[src/rtl/qspi_arb_pkg.sv]
// Shared types and constants for the QSPI bus arbiter and its address decoders.
package qspi_arb_pkg;

   typedef enum logic [2:0] {IDLE, ISSUE, WAIT, RESP, GAP} state_t;
   typedef enum logic [1:0] {TGT_FLASH, TGT_PSRAM, TGT_NONE} target_t;

   localparam logic [1:0] SIZE_BYTE = 2'd0;
   localparam logic [1:0] SIZE_HALF = 2'd1;
   localparam logic [1:0] SIZE_WORD = 2'd2;

   // Each memory window spans 16 MiB, so the engine offset is 24 bits wide.
   localparam int WIN_W = 24;

endpackage

[src/rtl/qspi_addr_decode.sv]
// Maps the upper address byte of a request onto the flash window, the PSRAM window, or nothing.
module qspi_addr_decode
   import qspi_arb_pkg::*;
#(
   parameter logic [31-WIN_W:0] FLASH_PAGE = 8'h00,
   parameter logic [31-WIN_W:0] PSRAM_PAGE = 8'h01
) (
   input  logic [31-WIN_W:0] addr_hi,
   output target_t           tgt
);

   always_comb begin
      tgt = TGT_NONE;
      if (addr_hi == FLASH_PAGE) begin
         tgt = TGT_FLASH;
      end else if (addr_hi == PSRAM_PAGE) begin
         tgt = TGT_PSRAM;
      end
   end

endmodule

[src/rtl/qspi_bus_arbiter.sv]
// Shares one QSPI engine between the instruction-fetch and data ports, with a chip-select
// gap after every transaction and a bound on how long fetch may starve a pending data request.
module qspi_bus_arbiter
   import qspi_arb_pkg::*;
#(
   parameter logic [31:0] FLASH_BASE_ADDR = 32'h0000_0000,
   parameter logic [31:0] PSRAM_BASE_ADDR = 32'h0100_0000,
   parameter int unsigned MIN_GAP         = 2,
   parameter int unsigned STARVE_LIMIT    = 4
) (
   input  logic        clk,
   input  logic        rst_n,
   input  logic        if_req,
   input  logic [31:0] if_addr,
   output logic        if_ready,
   output logic [31:0] if_rdata,
   output logic        if_err,
   input  logic        d_req,
   input  logic        d_we,
   input  logic [31:0] d_addr,
   input  logic [1:0]  d_size,
   input  logic [31:0] d_wdata,
   output logic        d_ready,
   output logic [31:0] d_rdata,
   output logic        d_err,
   output logic        eng_start,
   output logic        eng_sel,
   output logic        eng_we,
   output logic [23:0] eng_addr,
   output logic [1:0]  eng_size,
   output logic [31:0] eng_wdata,
   input  logic        eng_done,
   input  logic [31:0] eng_rdata
);

   localparam logic [3:0] GAP_LOAD   = 4'(MIN_GAP - 1);
   localparam logic [3:0] STARVE_MAX = 4'(STARVE_LIMIT);

   state_t            state, state_nxt;
   target_t           if_tgt, d_tgt, win_tgt;
   logic              grant_d;
   logic              pick_any, pick_d, pick_err;
   logic [WIN_W-1:0]  win_off;
   logic [3:0]        starve_cnt;
   logic [3:0]        gap_cnt;

   qspi_addr_decode #(
      .FLASH_PAGE (FLASH_BASE_ADDR[31:WIN_W]),
      .PSRAM_PAGE (PSRAM_BASE_ADDR[31:WIN_W])
   ) u_if_decode (
      .addr_hi (if_addr[31:WIN_W]),
      .tgt     (if_tgt)
   );

   qspi_addr_decode #(
      .FLASH_PAGE (FLASH_BASE_ADDR[31:WIN_W]),
      .PSRAM_PAGE (PSRAM_BASE_ADDR[31:WIN_W])
   ) u_d_decode (
      .addr_hi (d_addr[31:WIN_W]),
      .tgt     (d_tgt)
   );

   // Fetch wins unless it has already been granted STARVE_LIMIT times over a waiting data request.
   always_comb begin
      pick_any  = if_req | d_req;
      pick_d    = d_req & (~if_req | (starve_cnt >= STARVE_MAX));
      win_tgt   = pick_d ? d_tgt : if_tgt;
      win_off   = pick_d ? d_addr[WIN_W-1:0] : if_addr[WIN_W-1:0];
      pick_err  = (win_tgt == TGT_NONE) | (pick_d & d_we & (win_tgt == TGT_FLASH));
      state_nxt = state;
      case (state)
         IDLE:    if (pick_any) state_nxt = pick_err ? RESP : ISSUE;
         ISSUE:   state_nxt = WAIT;
         WAIT:    if (eng_done) state_nxt = RESP;
         RESP:    state_nxt = GAP;
         GAP:     if (gap_cnt == 4'd0) state_nxt = IDLE;
         default: state_nxt = IDLE;
      endcase
   end

   always_ff @(posedge clk or negedge rst_n) begin
      if (!rst_n) begin
         state <= IDLE;
      end else begin
         state <= state_nxt;
      end
   end

   always_ff @(posedge clk or negedge rst_n) begin
      if (!rst_n) begin
         if_ready   <= 1'b0;
         d_ready    <= 1'b0;
         if_err     <= 1'b0;
         d_err      <= 1'b0;
         if_rdata   <= '0;
         d_rdata    <= '0;
         eng_start  <= 1'b0;
         eng_sel    <= 1'b0;
         eng_we     <= 1'b0;
         eng_addr   <= '0;
         eng_size   <= '0;
         eng_wdata  <= '0;
         grant_d    <= 1'b0;
         starve_cnt <= '0;
         gap_cnt    <= '0;
      end else begin
         if_ready  <= 1'b0;
         d_ready   <= 1'b0;
         eng_start <= 1'b0;
         case (state)
            IDLE: begin
               if (!d_req || pick_d) begin
                  starve_cnt <= '0;
               end else if (starve_cnt < STARVE_MAX) begin
                  starve_cnt <= starve_cnt + 4'd1;
               end
               if (pick_any) begin
                  grant_d <= pick_d;
                  if (pick_err) begin
                     // Refused requests answer straight away and never touch the bus.
                     if_ready <= ~pick_d;
                     if_err   <= ~pick_d;
                     d_ready  <= pick_d;
                     d_err    <= pick_d;
                  end else begin
                     eng_start <= 1'b1;
                     eng_sel   <= (win_tgt == TGT_PSRAM);
                     eng_we    <= pick_d & d_we;
                     eng_addr  <= win_off;
                     eng_size  <= pick_d ? d_size : SIZE_WORD;
                     eng_wdata <= pick_d ? d_wdata : '0;
                  end
               end
            end
            WAIT: begin
               if (eng_done) begin
                  if (grant_d) begin
                     d_ready <= 1'b1;
                     d_err   <= 1'b0;
                     d_rdata <= eng_rdata;
                  end else begin
                     if_ready <= 1'b1;
                     if_err   <= 1'b0;
                     if_rdata <= eng_rdata;
                  end
               end
            end
            RESP: begin
               if_err  <= 1'b0;
               d_err   <= 1'b0;
               gap_cnt <= GAP_LOAD;
            end
            GAP: begin
               if (gap_cnt != 4'd0) gap_cnt <= gap_cnt - 4'd1;
            end
            default: ;
         endcase
      end
   end

endmodule

[config.mk]
export PLATFORM = ihp-sg13g2
export DESIGN_NAME = qspi_bus_arbiter
export DESIGN_NICKNAME = d
export VERILOG_FILES = /design/src/rtl/qspi_arb_pkg.sv /design/src/rtl/qspi_addr_decode.sv /design/src/rtl/qspi_bus_arbiter.sv
export SDC_FILE = /design/constraint.sdc
export NUM_CORES = 1
export LEC_CHECK = 0
export BUFFER_PORTS_ARGS = -buffer_cell sg13g2_buf_2
export CAP_MARGIN = 20
export CORE_ASPECT_RATIO = 1.5
export CORE_UTILIZATION = 40
export DETAILED_ROUTE_END_ITERATION = 7
export PLACE_DENSITY = 0.78
export RECOVER_POWER = 25
export SETUP_SLACK_MARGIN = 0.15
export SLEW_MARGIN = 25
export SYNTH_ARGS = -nofsm -noshare
export SYNTH_HDL_FRONTEND = slang
export SYNTH_SLANG_ARGS = --single-unit
[constraint.sdc]
create_clock -name clk -period 1.16 [get_ports clk]
set_input_delay 0 -clock clk [delete_from_list [all_inputs] [get_ports clk]]
set_output_delay 0 -clock clk [all_outputs]
set_load 0.03 [all_outputs]
==> Word-level counts from Yosys, hierarchy flattened <==
Cells that the tools add are included.
{ "op_classes": {"order_cmp": 2, "n_bitwise": 10, "n_reduce_logical": 20, "eq_ne": 15, "addsub": 2, "shifts": 0, "multipliers": 0, "mux": 40, "div_mod_pow": 0} }
{ "ops": {"columns": ["cell", "count"], "rows": [
  ["two-way mux 32 bit", 1],
  ["two-way mux 24 bit", 1],
  ["two-way mux 1 bit", 19],
  ["== test 8 x 1 -> 1 bit, second input constant", 2],
  ["logical NOT 8 bit", 2],
  ["one-hot mux 3 bit (5 select lines)", 1],
  ["two-way mux 2 bit", 7],
  ["!= test 2 bit, second input constant", 7],
  ["two-way mux 4 bit", 3],
  ["AND reduction 3 bit", 4],
  ["AND reduction 5 bit", 2],
  ["two-way mux 3 bit", 3],
  ["one-hot mux 4 bit (2 select lines)", 1],
  ["== test 3 x 2 -> 1 bit, second input constant", 2],
  ["one-hot mux 1 bit (3 select lines)", 2],
  ["AND reduction 2 bit", 3],
  ["adder 4 x 1 -> 4 bit, second input constant", 1],
  ["greater-or-equal comparator 4 x 3 -> 1 bit, second input constant", 1],
  ["logical NOT 4 bit", 1],
  ["< comparator 4 x 3 -> 1 bit, second input constant", 1],
  ["NOT 1 bit", 4],
  ["one-hot mux 1 bit (2 select lines)", 2],
  ["nonzero test 2 bit", 2],
  ["nonzero test 4 bit", 1],
  ["other kinds (12)", 16]
]} }
{ "totals": {"ramBits": 0, "output_inout_bits": 129, "input_bits": 136, "latch_bits": 0, "ff_bits": 141, "romBits": 0, "n_memories": 0} }

==> Depth between registers and ports, before layout <==
Gate-level depths: netlist of run 1.
{ "logic_depth": {"depth_word": 10, "ltp_mapped": 8, "mapped_depth_nobuf": 5} }

==> Hierarchy <==
From an unflattened synthesis of run 1, not the netlist that was laid out.
{ "unflattened": {"hier_cells": 449, "hier_area_um2": 11646.5} }
{ "by_module_without_submodules": {"columns": ["mod", "n_inst", "area_per_inst_um2", "cells_each"], "rows": [
  ["qspi_bus_arbiter", 1, 11530.4, 439],
  ["qspi_addr_decode", 2, 58.1, 5]
]} }

==> Worst setup path after synthesis of run 1 <==
OpenSTA, ideal clock, no wires.
{ "synth_path": {"path_type": "reg-to-reg", "from": "register state[1]", "to": "register if_rdata[0]", "path_stages_with_launch": 9, "arrival_time_ns": 1.017, "t_required_ns": 1.038, "synth_period_minus_slack_ns": 1.140, "slack_ns": 0.020, "n_path_buf": 3, "cell_sequence": "dfrbpq_1 -> buf_2 -> inv_1 -> nor3_1 -> nand2_1 -> nor2_1 -> buf_2 -> buf_4 -> mux2_1"} }
{ "synth_between": {"elab_chain_cells": 2} }
{ "synth_rtl": {"columns": ["element", "line_no", "text"], "rows": [
  ["from (decl)", "qspi_bus_arbiter.sv:39", "state_t state, state_nxt;"],
  ["from (signal assigned)", "qspi_bus_arbiter.sv:85", "state <= state_nxt;"],
  ["== test 3 x 2 -> 1 bit", "qspi_bus_arbiter.sv:110", "case (state)"],
  ["AND reduction 3 bit (no line)", null, null],
  ["to (signal assigned)", "qspi_bus_arbiter.sv:144", "if_rdata <= eng_rdata;"],
  ["to (decl)", "qspi_bus_arbiter.sv:16", "output logic [31:0] if_rdata,"]
]} }
Every way passes these cells.
A chain may end at the register's enable or synchronous reset.

==> Final worst setup path of run 1 <==
{ "layout_path": {"from": "register starve_cnt[2]", "to": "register eng_addr[10]"} }
{ "layout_between": {"elab_chain_cells": 9, "word_cells_on_any_way": 12, "classes_between": "1 x order compare; 1 x eq/ne; 2 x mux; 6 x bitwise; 2 x reduce/logical"} }
{ "layout_rtl": {"columns": ["element", "line_no", "text"], "rows": [
  ["from (decl)", "qspi_bus_arbiter.sv:44", "logic [3:0] starve_cnt;"],
  ["from (signal assigned)", "qspi_bus_arbiter.sv:115", "starve_cnt <= starve_cnt + 4'd1;"],
  ["greater-or-equal comparator 4 x 3 -> 1 bit *", "qspi_bus_arbiter.sv:66", "pick_d = d_req & (~if_req | (starve_cnt >= STARVE_MAX));"],
  ["OR 1 bit *", "qspi_bus_arbiter.sv:66", null],
  ["bitwise AND 1 bit *", "qspi_bus_arbiter.sv:66", null],
  ["two-way mux 2 bit", "qspi_bus_arbiter.sv:67", "win_tgt = pick_d ? d_tgt : if_tgt;"],
  ["logical NOT 2 bit", "qspi_bus_arbiter.sv:69", "pick_err = (win_tgt == TGT_NONE) | (pick_d & d_we & (win_tgt == TGT_FLASH));"],
  ["bitwise AND 1 bit", "qspi_bus_arbiter.sv:69", null],
  ["OR 1 bit", "qspi_bus_arbiter.sv:69", null],
  ["NOT 1 bit (no line)", null, null],
  ["AND reduction 3 bit (no line)", null, null],
  ["to (signal assigned)", "qspi_bus_arbiter.sv:129", "eng_addr <= win_off;"],
  ["to (decl)", "qspi_bus_arbiter.sv:29", "output logic [23:0] eng_addr,"]
]} }
Every way passes the cells marked *; elsewhere a longest branch is shown, timed or not.

==> out/metrics.yaml, run 1 <==
fin_crit_sh: 1.02
min_period_ps: 1180
rsz0062_at_grt: "true"
rows: 53
grt_use_total: 0.106
grt_pass1_vias: 5837
ctsRootBufferMaster: "buf_8"
max-clock-path-buffers: 3
p_comb_frac: 0.252
cp_cell_sequence: "nand2b_2 > buf_1 > and2_2 > buf_8 > buf_8 > buf_8 > mux2_1 > mux2_1"
synth_most_common_cell: "mux2_1"
clock_power_share: 0.297
drive_gt1_frac: 0.376
highest-signal-layer: "Metal4"
synth_top_area_cell: "dfrbpq_1"
p_int_uw: 15000
powerDensity_nw_per_um2: 1080
multi_input_area_um2: 3770
vias: 5519
cts-buffers-inserted: 49
drt_iter0_markers: 337
start_util: 0.409
areaGrowthSynthToFinish_pct: 66.4
tns_ps: -218
finalSetupViolCount: 25
fillers: 1074
layout.nets: 1077
fin_hold_ws_ps: 79.0
status: "finished with violations"
fmax_ghz: 0.847
clk_pin_slew_ps: 30
final_area_um2: 18500
routed_wl_mm: 33.3
firstDrtPassIters: 4
hold_violations: 0
r2r.worst_path.cells: 8
antenna_found_initial: 0
whs_path_depth: 4
violations: "fanout limit, setup timing"
p_seq_frac: 0.451
io_buffers: 264
taps: 0
cts_tree: "done"
placed_area_um2: 13900
yosysSeqAreaShare: 0.618
r2r_slack_ps: -20
synthCells: 425
cpMostUsedCell: "buf_8"
tightest_slew_ps: 255
rr_startpoint: "starve_cnt[2]$_DFFE_PN0P_"
fin_ws_ps: -20.3
globalRouteOverflowTotal: 0
synth_top_area_frac: 0.618
hold_class: "in2reg"
crit_type: "reg2reg"
ys_ff_latch: 140
die_w_um: 171
yosys-top-cells-count: "mux2_1, dfrbpq_1, and2_1"
ant_nets: 0
synth_area_leaders: "dfrbpq_1, mux2_1, and2_1"
crit_arrival_ps: 1420
leakage_uw: 0.774
slowest_stage: "dfrbpq_2"
max_slew_margin: 0.898
worst_path_dominant_cell_family: "buffers and inverters"
netSwitchingFraction: 0.247
wl_per_cell_um: 35.1
cp_num_buf_inv: 4
drv_fanout: 1
grt_max_degree: 17
syn_area_um2: 11100
final-seq-area_um2: 6860
ir_worst_vdd_uv: 16900
timing.rr.end: "eng_addr[10]$_DFFE_PN0P_"
viasPerCell: 5.80
power.switching_uw: 4910
cts_sinks: 140
clock_skew_ps: 12.1
grt_pass1_wl_mm: 47.9
metal3_length_mm: 14.7
synth_nets: 561
htreeDepth: 5
wl_metal4_mm: 1.18
post-dp-hpwl_mm: 20.4
min_to: "grant_d$_DFFE_PN0P_"
ys.flop_type: "dfrbpq_1"
yosysUniqueCellTypes: 30
cp_max_fo: 8
syn_area_per_cell_um2: 26.1
drc_errors: 0
hp-start: "if_req"
die-height_um: 239
wl_metal2_mm: 17.5
clock_latency_ps: 370
ys_warn_count: 1
cp.required_ps: 1400
die_area_um2: 40800
drv_cap: 0
ioPinCount: 265
crit_path_max_incr_delay_ps: 190
endpoint_kind: "flop"
design.core.area_um2: 27100
num_antenna_cells: 0
maxSlewViolCount: 0
startpoint_type: "flop"
gp_congestion: 0.627
-- worst max path at each step --
stage                               from                       end  slack (ps)  cells past startpoint
6_report       starve_cnt[2]$_DFFE_PN0P_  eng_addr[10]$_DFFE_PN0P_         -20                      8
5_1_grt        starve_cnt[2]$_DFFE_PN0P_  eng_addr[15]$_DFFE_PN0P_         -70                      8
4_1_cts        starve_cnt[2]$_DFFE_PN0P_   eng_size[0]$_DFFE_PN0P_          30                      8
3_5_place_dp        state[1]$_DFFE_PN0P_   d_rdata[24]$_DFFE_PN0P_        -100                      7
3_3_place_gp                 if_addr[25]   eng_addr[0]$_DFFE_PN0P_          -3                      8
2_1_floorplan                if_addr[25]   eng_addr[0]$_DFFE_PN0P_          80                      7
-- worst min-delay path, stage by stage --
cell and delay, ps:
buf_2 80, o21ai_1 100, buf_1 100, a21o_1 120
-- flip-flops by register name, summed over array words and instances, names as in the netlist, 2 cells and up --
| register | flops |
|---|---|
| state | 3 |
| gap_cnt | 4 |
| eng_size | 2 |
| d_rdata | 32 |
| eng_wdata | 32 |
| if_rdata | 32 |
| starve_cnt | 3 |
| eng_addr | 24 |
-- cells in the final DEF, fill, tap and decap left out, types with 2 or more instances in the layout --
cell type | netlist | final
a21oi_1 | 2 | 2
a22oi_1 | 2 | 2
nand3b_1 | 2 | 2
nand2_1 | 8 | 3
or4_1 | 2 | 2
nand2b_1 | 4 | 3
buf_2 | 6 | 247
nand3_1 | 7 | 7
nor3_1 | 4 | 2
buf_8 | 2 | 54
nor2_1 | 7 | 4
nand2_2 | 1 | 6
dlygate4sd3_1 | 0 | 121
nor3_2 | 1 | 3
and2_1 | 36 | 35
nor4_2 | 2 | 2
dfrbpq_1 | 140 | 137
nor2b_1 | 2 | 2
buf_1 | 9 | 82
and3_1 | 3 | 3
o21ai_1 | 14 | 14
a21o_1 | 2 | 2
dfrbpq_2 | 0 | 3
mux2_1 | 150 | 150
inv_1 | 5 | 16
buf_16 | 6 | 36
nor2_2 | 1 | 4
-- power groups by stage --
stage          combinational, µW  sequential [µW]  clock [µW]
2_1_floorplan               1430             9990           0
3_3_place_gp                4070             8900           0
3_5_place_dp                4130             8960           0
4_1_cts                     4650             8930        5940
5_1_grt                     5260             9080        6220
6_report                    5010             8980        5910
-- cell type report --
type,instances,share of cell area
clock buffers,49,0.0815
clock inverters,12,0.00354
inverters,5,0.00177
multi-input cells,254,0.204
flip-flops and latches,140,0.372
repair buffers,491,0.337
-- through the flow --
stage | std cells | util | setup slack [ps] | total power [µW]
2_1_floorplan | 425 | - | 83.4 | 11400
3_3_place_gp | 738 | 0.511 | -3.00 | 13000
3_5_place_dp | 740 | 0.511 | -97.6 | 13100
4_1_cts | 935 | 0.665 | 27.7 | 19500
5_1_grt | 951 | 0.680 | -74.6 | 20600
6_report | 951 | 0.680 | -20.3 | 19900
-- repair_timing --
action / 4_1_cts / 5_1_grt
pin swaps: 7 / 11
hold buffers: 121 / 0
resized for setup: 48 / 45
hold endpoints to repair: 133 / 0
endpoints found under the setup margin: 128 / 135
setup buffers: 13 / 15
-- layer usage --
metal | global-route usage | up-vias
Metal1 | - | 2655
Metal2 | 0.269 | 2680
Metal3 | 0.162 | 184
Metal4 | 0.00194 | 0
Metal5 | 0 | -
-- kinds of logic (layout without fill, tap and decap cells) --
| logic type | Yosys count | count (layout) | share of synthesized area |
|---|---|---|---|
| muxes | 150 | 150 | 0.245 |
| DFF | 140 | 140 | 0.618 |
| buffers and inverters | 31 | 557 | 0.0460 |
| and+or+nand+nor | 84 | 84 | 0.0728 |
| AOI/OAI and AO/OA | 20 | 20 | 0.0173 |
Power figures use the tool's default switching activity.
==> run 2, diff against run 1 <==
CORE_UTILIZATION = 45   (was 40)
PLACE_DENSITY = 0.85   (was 0.78)
==> run 2 against run 1 <==
Net effect: the run still ends with fanout limit, setup timing unresolved; power decreased by 0.26%; clock skew about the same; sequential share of layout area increased by 1.4 points; sequential power increased by 0.7%; final cell count decreased by 1.2%; sequential cell count unchanged; combinational power decreased by 4.8%; hold slack about the same; critical path depth unchanged; non-clock buffer count decreased by 11; design area decreased by 3.7%; critical path type unchanged; largest cell class unchanged.
==> out/metrics.yaml, run 2 (synthesized netlist as in run 1, its figures left out) <==
cpMostUsedCell: "buf_8"
cts_tree: "done"
startpoint_type: "flop"
grt_pass1_vias: 6081
ioPinCount: 265
multi_input_area_um2: 3760
slowest_stage: "dfrbpq_2"
tightest_slew_ps: 250
clock_latency_ps: 370
gp_congestion: 0.626
min_to: "eng_sel$_DFFE_PN0P_"
total_power_uw: 19900
status: "finished with violations"
cp_max_fo: 7
fin_util: 0.736
whs_path_depth: 6
hp-start: "d_addr[28]"
final-seq-area_um2: 6860
rr_startpoint: "starve_cnt[2]$_DFFE_PN0P_"
viasPerCell: 6.32
num_antenna_cells: 0
design.core.area_um2: 24100
hold_class: "in2reg"
crit_arrival_ps: 1530
taps: 0
wl_metal4_mm: 2.33
r2r_slack_ps: -130
clk_pin_slew_ps: 30
grt_use_total: 0.133
wl_metal2_mm: 19.5
placed_area_um2: 13800
metal3_length_mm: 16.4
cp.required_ps: 1400
timing.rr.end: "eng_addr[2]$_DFFE_PN0P_"
drt_iter0_markers: 492
rows: 50
r2r.worst_path.cells: 8
maxSlewViolCount: 0
reg.largest.list: "d_rdata: 32 flops, eng_wdata: 32 flops, if_rdata: 32 flops"
min_period_ps: 1290
layout.nets: 1066
crit_type: "reg2reg"
die-height_um: 227
leakage_uw: 0.623
vias: 5943
die_area_um2: 37100
final_area_um2: 17800
max-clock-path-buffers: 3
drv_cap: 0
fin_ws_ps: -130
htreeDepth: 5
grt_pass1_wl_mm: 52.7
drive_gt1_frac: 0.384
firstDrtPassIters: 5
finalSetupViolCount: 60
fillers: 820
routed_wl_mm: 38.2
areaGrowthSynthToFinish_pct: 60.2
globalRouteOverflowTotal: 0
powerDensity_nw_per_um2: 1120
final_cell_mix: "buf_2, mux2_1, dfrbpq_1"
max_slew_margin: 0.900
fmax_ghz: 0.775
ir_worst_vdd_uv: 12300
io_buffers: 264
fin_hold_ws_ps: 78.7
antenna_found_initial: 0
rsz0062_at_grt: "true"
drv_fanout: 1
hold_violations: 0
ctsRootBufferMaster: "buf_8"
wl_per_cell_um: 40.6
grt_max_degree: 17
fin_crit_sh: 1.11
start_util: 0.460
clock_skew_ps: 11.9
pre_cts_slack_ps: -58.9
ant_nets: 0
endpoint_kind: "flop"
drc_errors: 0
crit_path_max_incr_delay_ps: 190
die_w_um: 163
post-dp-hpwl_mm: 20.8
violations: "fanout limit, setup timing"
cp_cell_sequence: "nand2b_2 > and3_1 > a22oi_1 > nor2_2 > buf_8 > buf_1 > buf_8 > mux2_1"
cts_sinks: 140
mostFrequentLayoutCell: "buf_2"
cts-buffers-inserted: 49
-- run 2: cell types whose count changed in the layout (fill, tap and decap cells not counted), moves of 2 or more --
cell,delta
dfrbpq_2,-2
dfrbpq_1,+2
buf_8,-6
buf_4,+5
nand2_1,+4
buf_1,-20
nand2_2,-4
buf_2,+25
buf_16,-15
-- run 2: how the worst max path moves through the flow --
stage,startpoint,endpoint,slack [ps],cells past startpoint
2_1_floorplan,if_addr[25],eng_addr[0]$_DFFE_PN0P_,80,7
3_3_place_gp,if_addr[25],eng_wdata[14]$_DFFE_PN0P_,9,9
3_5_place_dp,if_addr[25],eng_wdata[9]$_DFFE_PN0P_,-60,9
4_1_cts,starve_cnt[2]$_DFFE_PN0P_,eng_wdata[18]$_DFFE_PN0P_,4,8
5_1_grt,starve_cnt[2]$_DFFE_PN0P_,eng_addr[10]$_DFFE_PN0P_,-150,8
6_report,starve_cnt[2]$_DFFE_PN0P_,eng_addr[2]$_DFFE_PN0P_,-130,8
-- run 2: critical path: cells and delay by family (launching register included) --
kind                   cells  cell delay, ps
and+or+nand+nor            3             400
buffers and inverters      3             310
DFF                        1             190
AOI/OAI and AO/OA          1              90
muxes                      1             160
-- run 2: final cells by class --
cell class	instances	area share
repair buffers	480	0.312
inverters	5	0.00163
multi-input cells	254	0.212
flip-flops and latches	140	0.386
clock buffers	49	0.0847
clock inverters	12	0.00368
-- run 2: where the power goes --
part,internal (µW),switching [µW]
logic,2140,2630
clock network,4120,1920
registers,8420,624
total,14700,5180
-- run 2: per-layer routing --
layer,vias to the layer above,global-route usage,share of wire
Metal5,-,0,0.00058
Metal4,2,0.0102,0.061
Metal3,319,0.195,0.43
Metal2,2988,0.341,0.51
Metal1,2634,-,-
-- run 2: timing repair --
item / 4_1_cts / 5_1_grt
setup buffers: 10 / 13
endpoints found under the hold margin: 131 / 0
gates resized for setup: 23 / 17
endpoints found under the setup margin: 123 / 126
hold buffers: 121 / 0
pin swaps: 4 / 6
-- run 2: stage by stage --
| step | TNS [ps] | cells |
|---|---|---|
| after floorplan | 0 | 425 |
| final | -4580 | 940 |
| after CTS | 0 | 927 |
| after detailed placement | -899 | 735 |
| after global placement | 0 | 735 |
| after global routing | -5840 | 940 |
==> run 3, diff against run 2 <==
ABC_AREA = 1   (was not set)
==> run 3 against run 2 <==
Net effect: the run still ends with fanout limit, setup timing unresolved; clock-buffer cell count unchanged; hold slack got worse by 44 ps; critical path type unchanged; sequential share of layout area down 3.8 points; final cell count grew 29%; global-route usage increased by 0.13 points; fmax fell by 3.0%; first-iteration DRC count is 39% higher; setup slack got worse by 39 ps; synthesized cell count grew 51%; register-to-register slack got worse by 40 ps.
==> out/metrics.yaml, run 3 <==
status: "finished with violations"
violations: "fanout limit, setup timing"
clock_skew_ps: 12.1
tightest_slew_ps: 281
fmax_ghz: 0.752
slowest_stage: "dfrbpq_2"
reg.largest.list: "d_rdata: 32 flops, eng_wdata: 32 flops, if_rdata: 32 flops"
firstDrtPassIters: 5
layout.nets: 1338
max_slew_margin: 0.888
syn_area_um2: 11100
fin_ws_ps: -169
drv_fanout: 1
synth_top_area_cell: "dfrbpq_1"
grt_pass1_wl_mm: 54.4
grt_pass1_vias: 6828
hold_class: "in2reg"
fillers: 698
pre_cts_slack_ps: -39.6
fin_util: 0.816
finalSetupViolCount: 82
synth_most_common_cell: "nand2_1"
cts_sinks: 140
mostFrequentLayoutCell: "buf_2"
yosys-top-cells-count: "nand2_1, o21ai_1, dfrbpq_1"
wl_metal4_mm: 3.75
ioPinCount: 265
io_buffers: 264
htreeDepth: 5
crit_type: "reg2reg"
cts_tree: "done"
yosysUniqueCellTypes: 24
cp_cell_sequence: "inv_4 > nand2_2 > nand2_2 > inv_8 > nand2_2 > nand2_2 > nand2_2 > inv_2 > nand2_2 > buf_8 > buf_16 > buf_16 > o21ai_1"
drt_iter0_markers: 684
min_period_ps: 1330
cpMostUsedCell: "nand2_2"
globalRouteOverflowTotal: 0
rr_startpoint: "starve_cnt[2]$_DFFE_PN0P_"
ys.flop_type: "dfrbpq_1"
vias: 7420
cts-buffers-inserted: 49
fin_crit_sh: 1.15
drive_gt1_frac: 0.378
gp_congestion: 0.603
viasPerCell: 6.12
rows: 50
place_inst: 970
post-dp-hpwl_mm: 21.9
areaGrowthSynthToFinish_pct: 77.2
ys_warn_count: 1
synth_area_leaders: "dfrbpq_1, o21ai_1, nand2_1"
design.core.area_um2: 24100
drc_errors: 0
maxSlewViolCount: 0
crit_start: "starve_cnt[2]$_DFFE_PN0P_"
taps: 0
stdcell_count: 1212
synth_nets: 776
ctsRootBufferMaster: "buf_8"
synthCells: 640
ant_nets: 0
worst_path_dominant_cell_family: "simple AND/OR/NAND/NOR gates"
cp_max_fo: 7
final_cell_mix: "buf_2, o21ai_1, nand2_1"
antenna_found_initial: 0
die_w_um: 163
routed_wl_mm: 40.4
max-clock-path-buffers: 3
endpoint_kind: "flop"
grt_use_total: 0.134
wl_per_cell_um: 33.4
cp.required_ps: 1360
crit_path_max_incr_delay_ps: 190
synth_top_area_frac: 0.617
grt_max_degree: 17
startpoint_type: "flop"
wl_metal2_mm: 21.1
metal3_length_mm: 15.6
leakage_uw: 0.543
num_antenna_cells: 0
die-height_um: 227
yosysSeqAreaShare: 0.617
crit_arrival_ps: 1530
hold_violations: 0
hp-start: "if_req"
syn_area_per_cell_um2: 17.4
powerDensity_nw_per_um2: 1040
ys_ff_latch: 140
clock_latency_ps: 370
clk_pin_slew_ps: 30
drv_cap: 0
die_area_um2: 37200
ir_worst_vdd_uv: 41000
rsz0062_at_grt: "true"
start_util: 0.461
cp_num_buf_inv: 6
run 3: cell types whose count changed in the layout (fill, tap and decap cells not counted), sizes merged, moves of 4 or more:
cell / delta
buf: +71
mux2: -150
nor2: +7
inv: +48
nand2b: +24
nand3: +4
nand2: +176
and2: -36
o21ai: +140
run 3: area by class of cell:
| type | instances | area [µm²] | area share |
|---|---|---|---|
| clock buffer | 49 | 1500 | 0.0763 |
| multi-input combinational | 408 | 3510 | 0.178 |
| timing repair buffer | 550 | 7440 | 0.378 |
| sequential | 140 | 6870 | 0.348 |
| inverter | 53 | 321 | 0.0163 |
| clock inverter | 12 | 65.3 | 0.00332 |
run 3: power breakdown:
group / switching (µW) / internal (µW)
clock network: 1900 / 4120
registers: 573 / 8350
logic: 3030 / 2440
total: 5500 / 14900
run 3: stage by stage:
step | setup TNS (ps) | power, µW | hold WS (ps) | instance area (µm²)
2_1_floorplan | 0 | 11000 | 97.0 | 11100
3_3_place_gp | 0 | 12600 | 175 | 14100
3_5_place_dp | -685 | 12700 | 177 | 14100
4_1_cts | 0 | 19200 | 30.2 | 18500
5_1_grt | -12730 | 21000 | 53.6 | 19700
6_report | -6310 | 20400 | 35.2 | 19700
run 3: per-layer routing:
metal,global-route usage,part of all wire,vias up
Metal1,-,-,3318
Metal2,0.359,0.52,3592
Metal3,0.178,0.38,498
Metal4,0.0193,0.093,12
Metal5,0,0.0016,-
run 3: worst paths after layout:
kind	end	slack (ps)	depth (start not counted)
min	grant_d$_DFFE_PN0P_	40	4
min in group asynchronous	eng_wdata[25]$_DFFE_PN0P_	380	2
max in group asynchronous	if_rdata[26]$_DFFE_PN0P_	-10	5
max	eng_addr[12]$_DFFE_PN0P_	-170	13
max reg2reg	eng_addr[12]$_DFFE_PN0P_	-170	13
min reg2reg	gap_cnt[3]$_DFFE_PN0P_	270	2
run 3: repair_timing:
action                                  CTS  global route
pin swaps                                50            45
hold buffers                            120             0
hold endpoints to repair                129             0
resized for setup                        64           118
endpoints found under the setup margin  116           122
setup buffers                            34            27
run 3: cell families (layout without fill, tap and decap cells):
group,count (synthesis),after routing,synth area share
AOI/OAI and AO/OA,161,161,0.132
buffers and inverters,92,664,0.0787
DFF,140,140,0.617
and+or+nand+nor,247,247,0.172
run 3: worst register-to-register path, delay by kind of cell (launching register included):
| family | cells | stage delay (ps) |
|---|---|---|
| AO/OA/AOI/OAI | 1 | 180 |
| flip-flops | 1 | 190 |
| AND/OR/NAND/NOR | 6 | 410 |
| buffers and inverters | 6 | 390 |
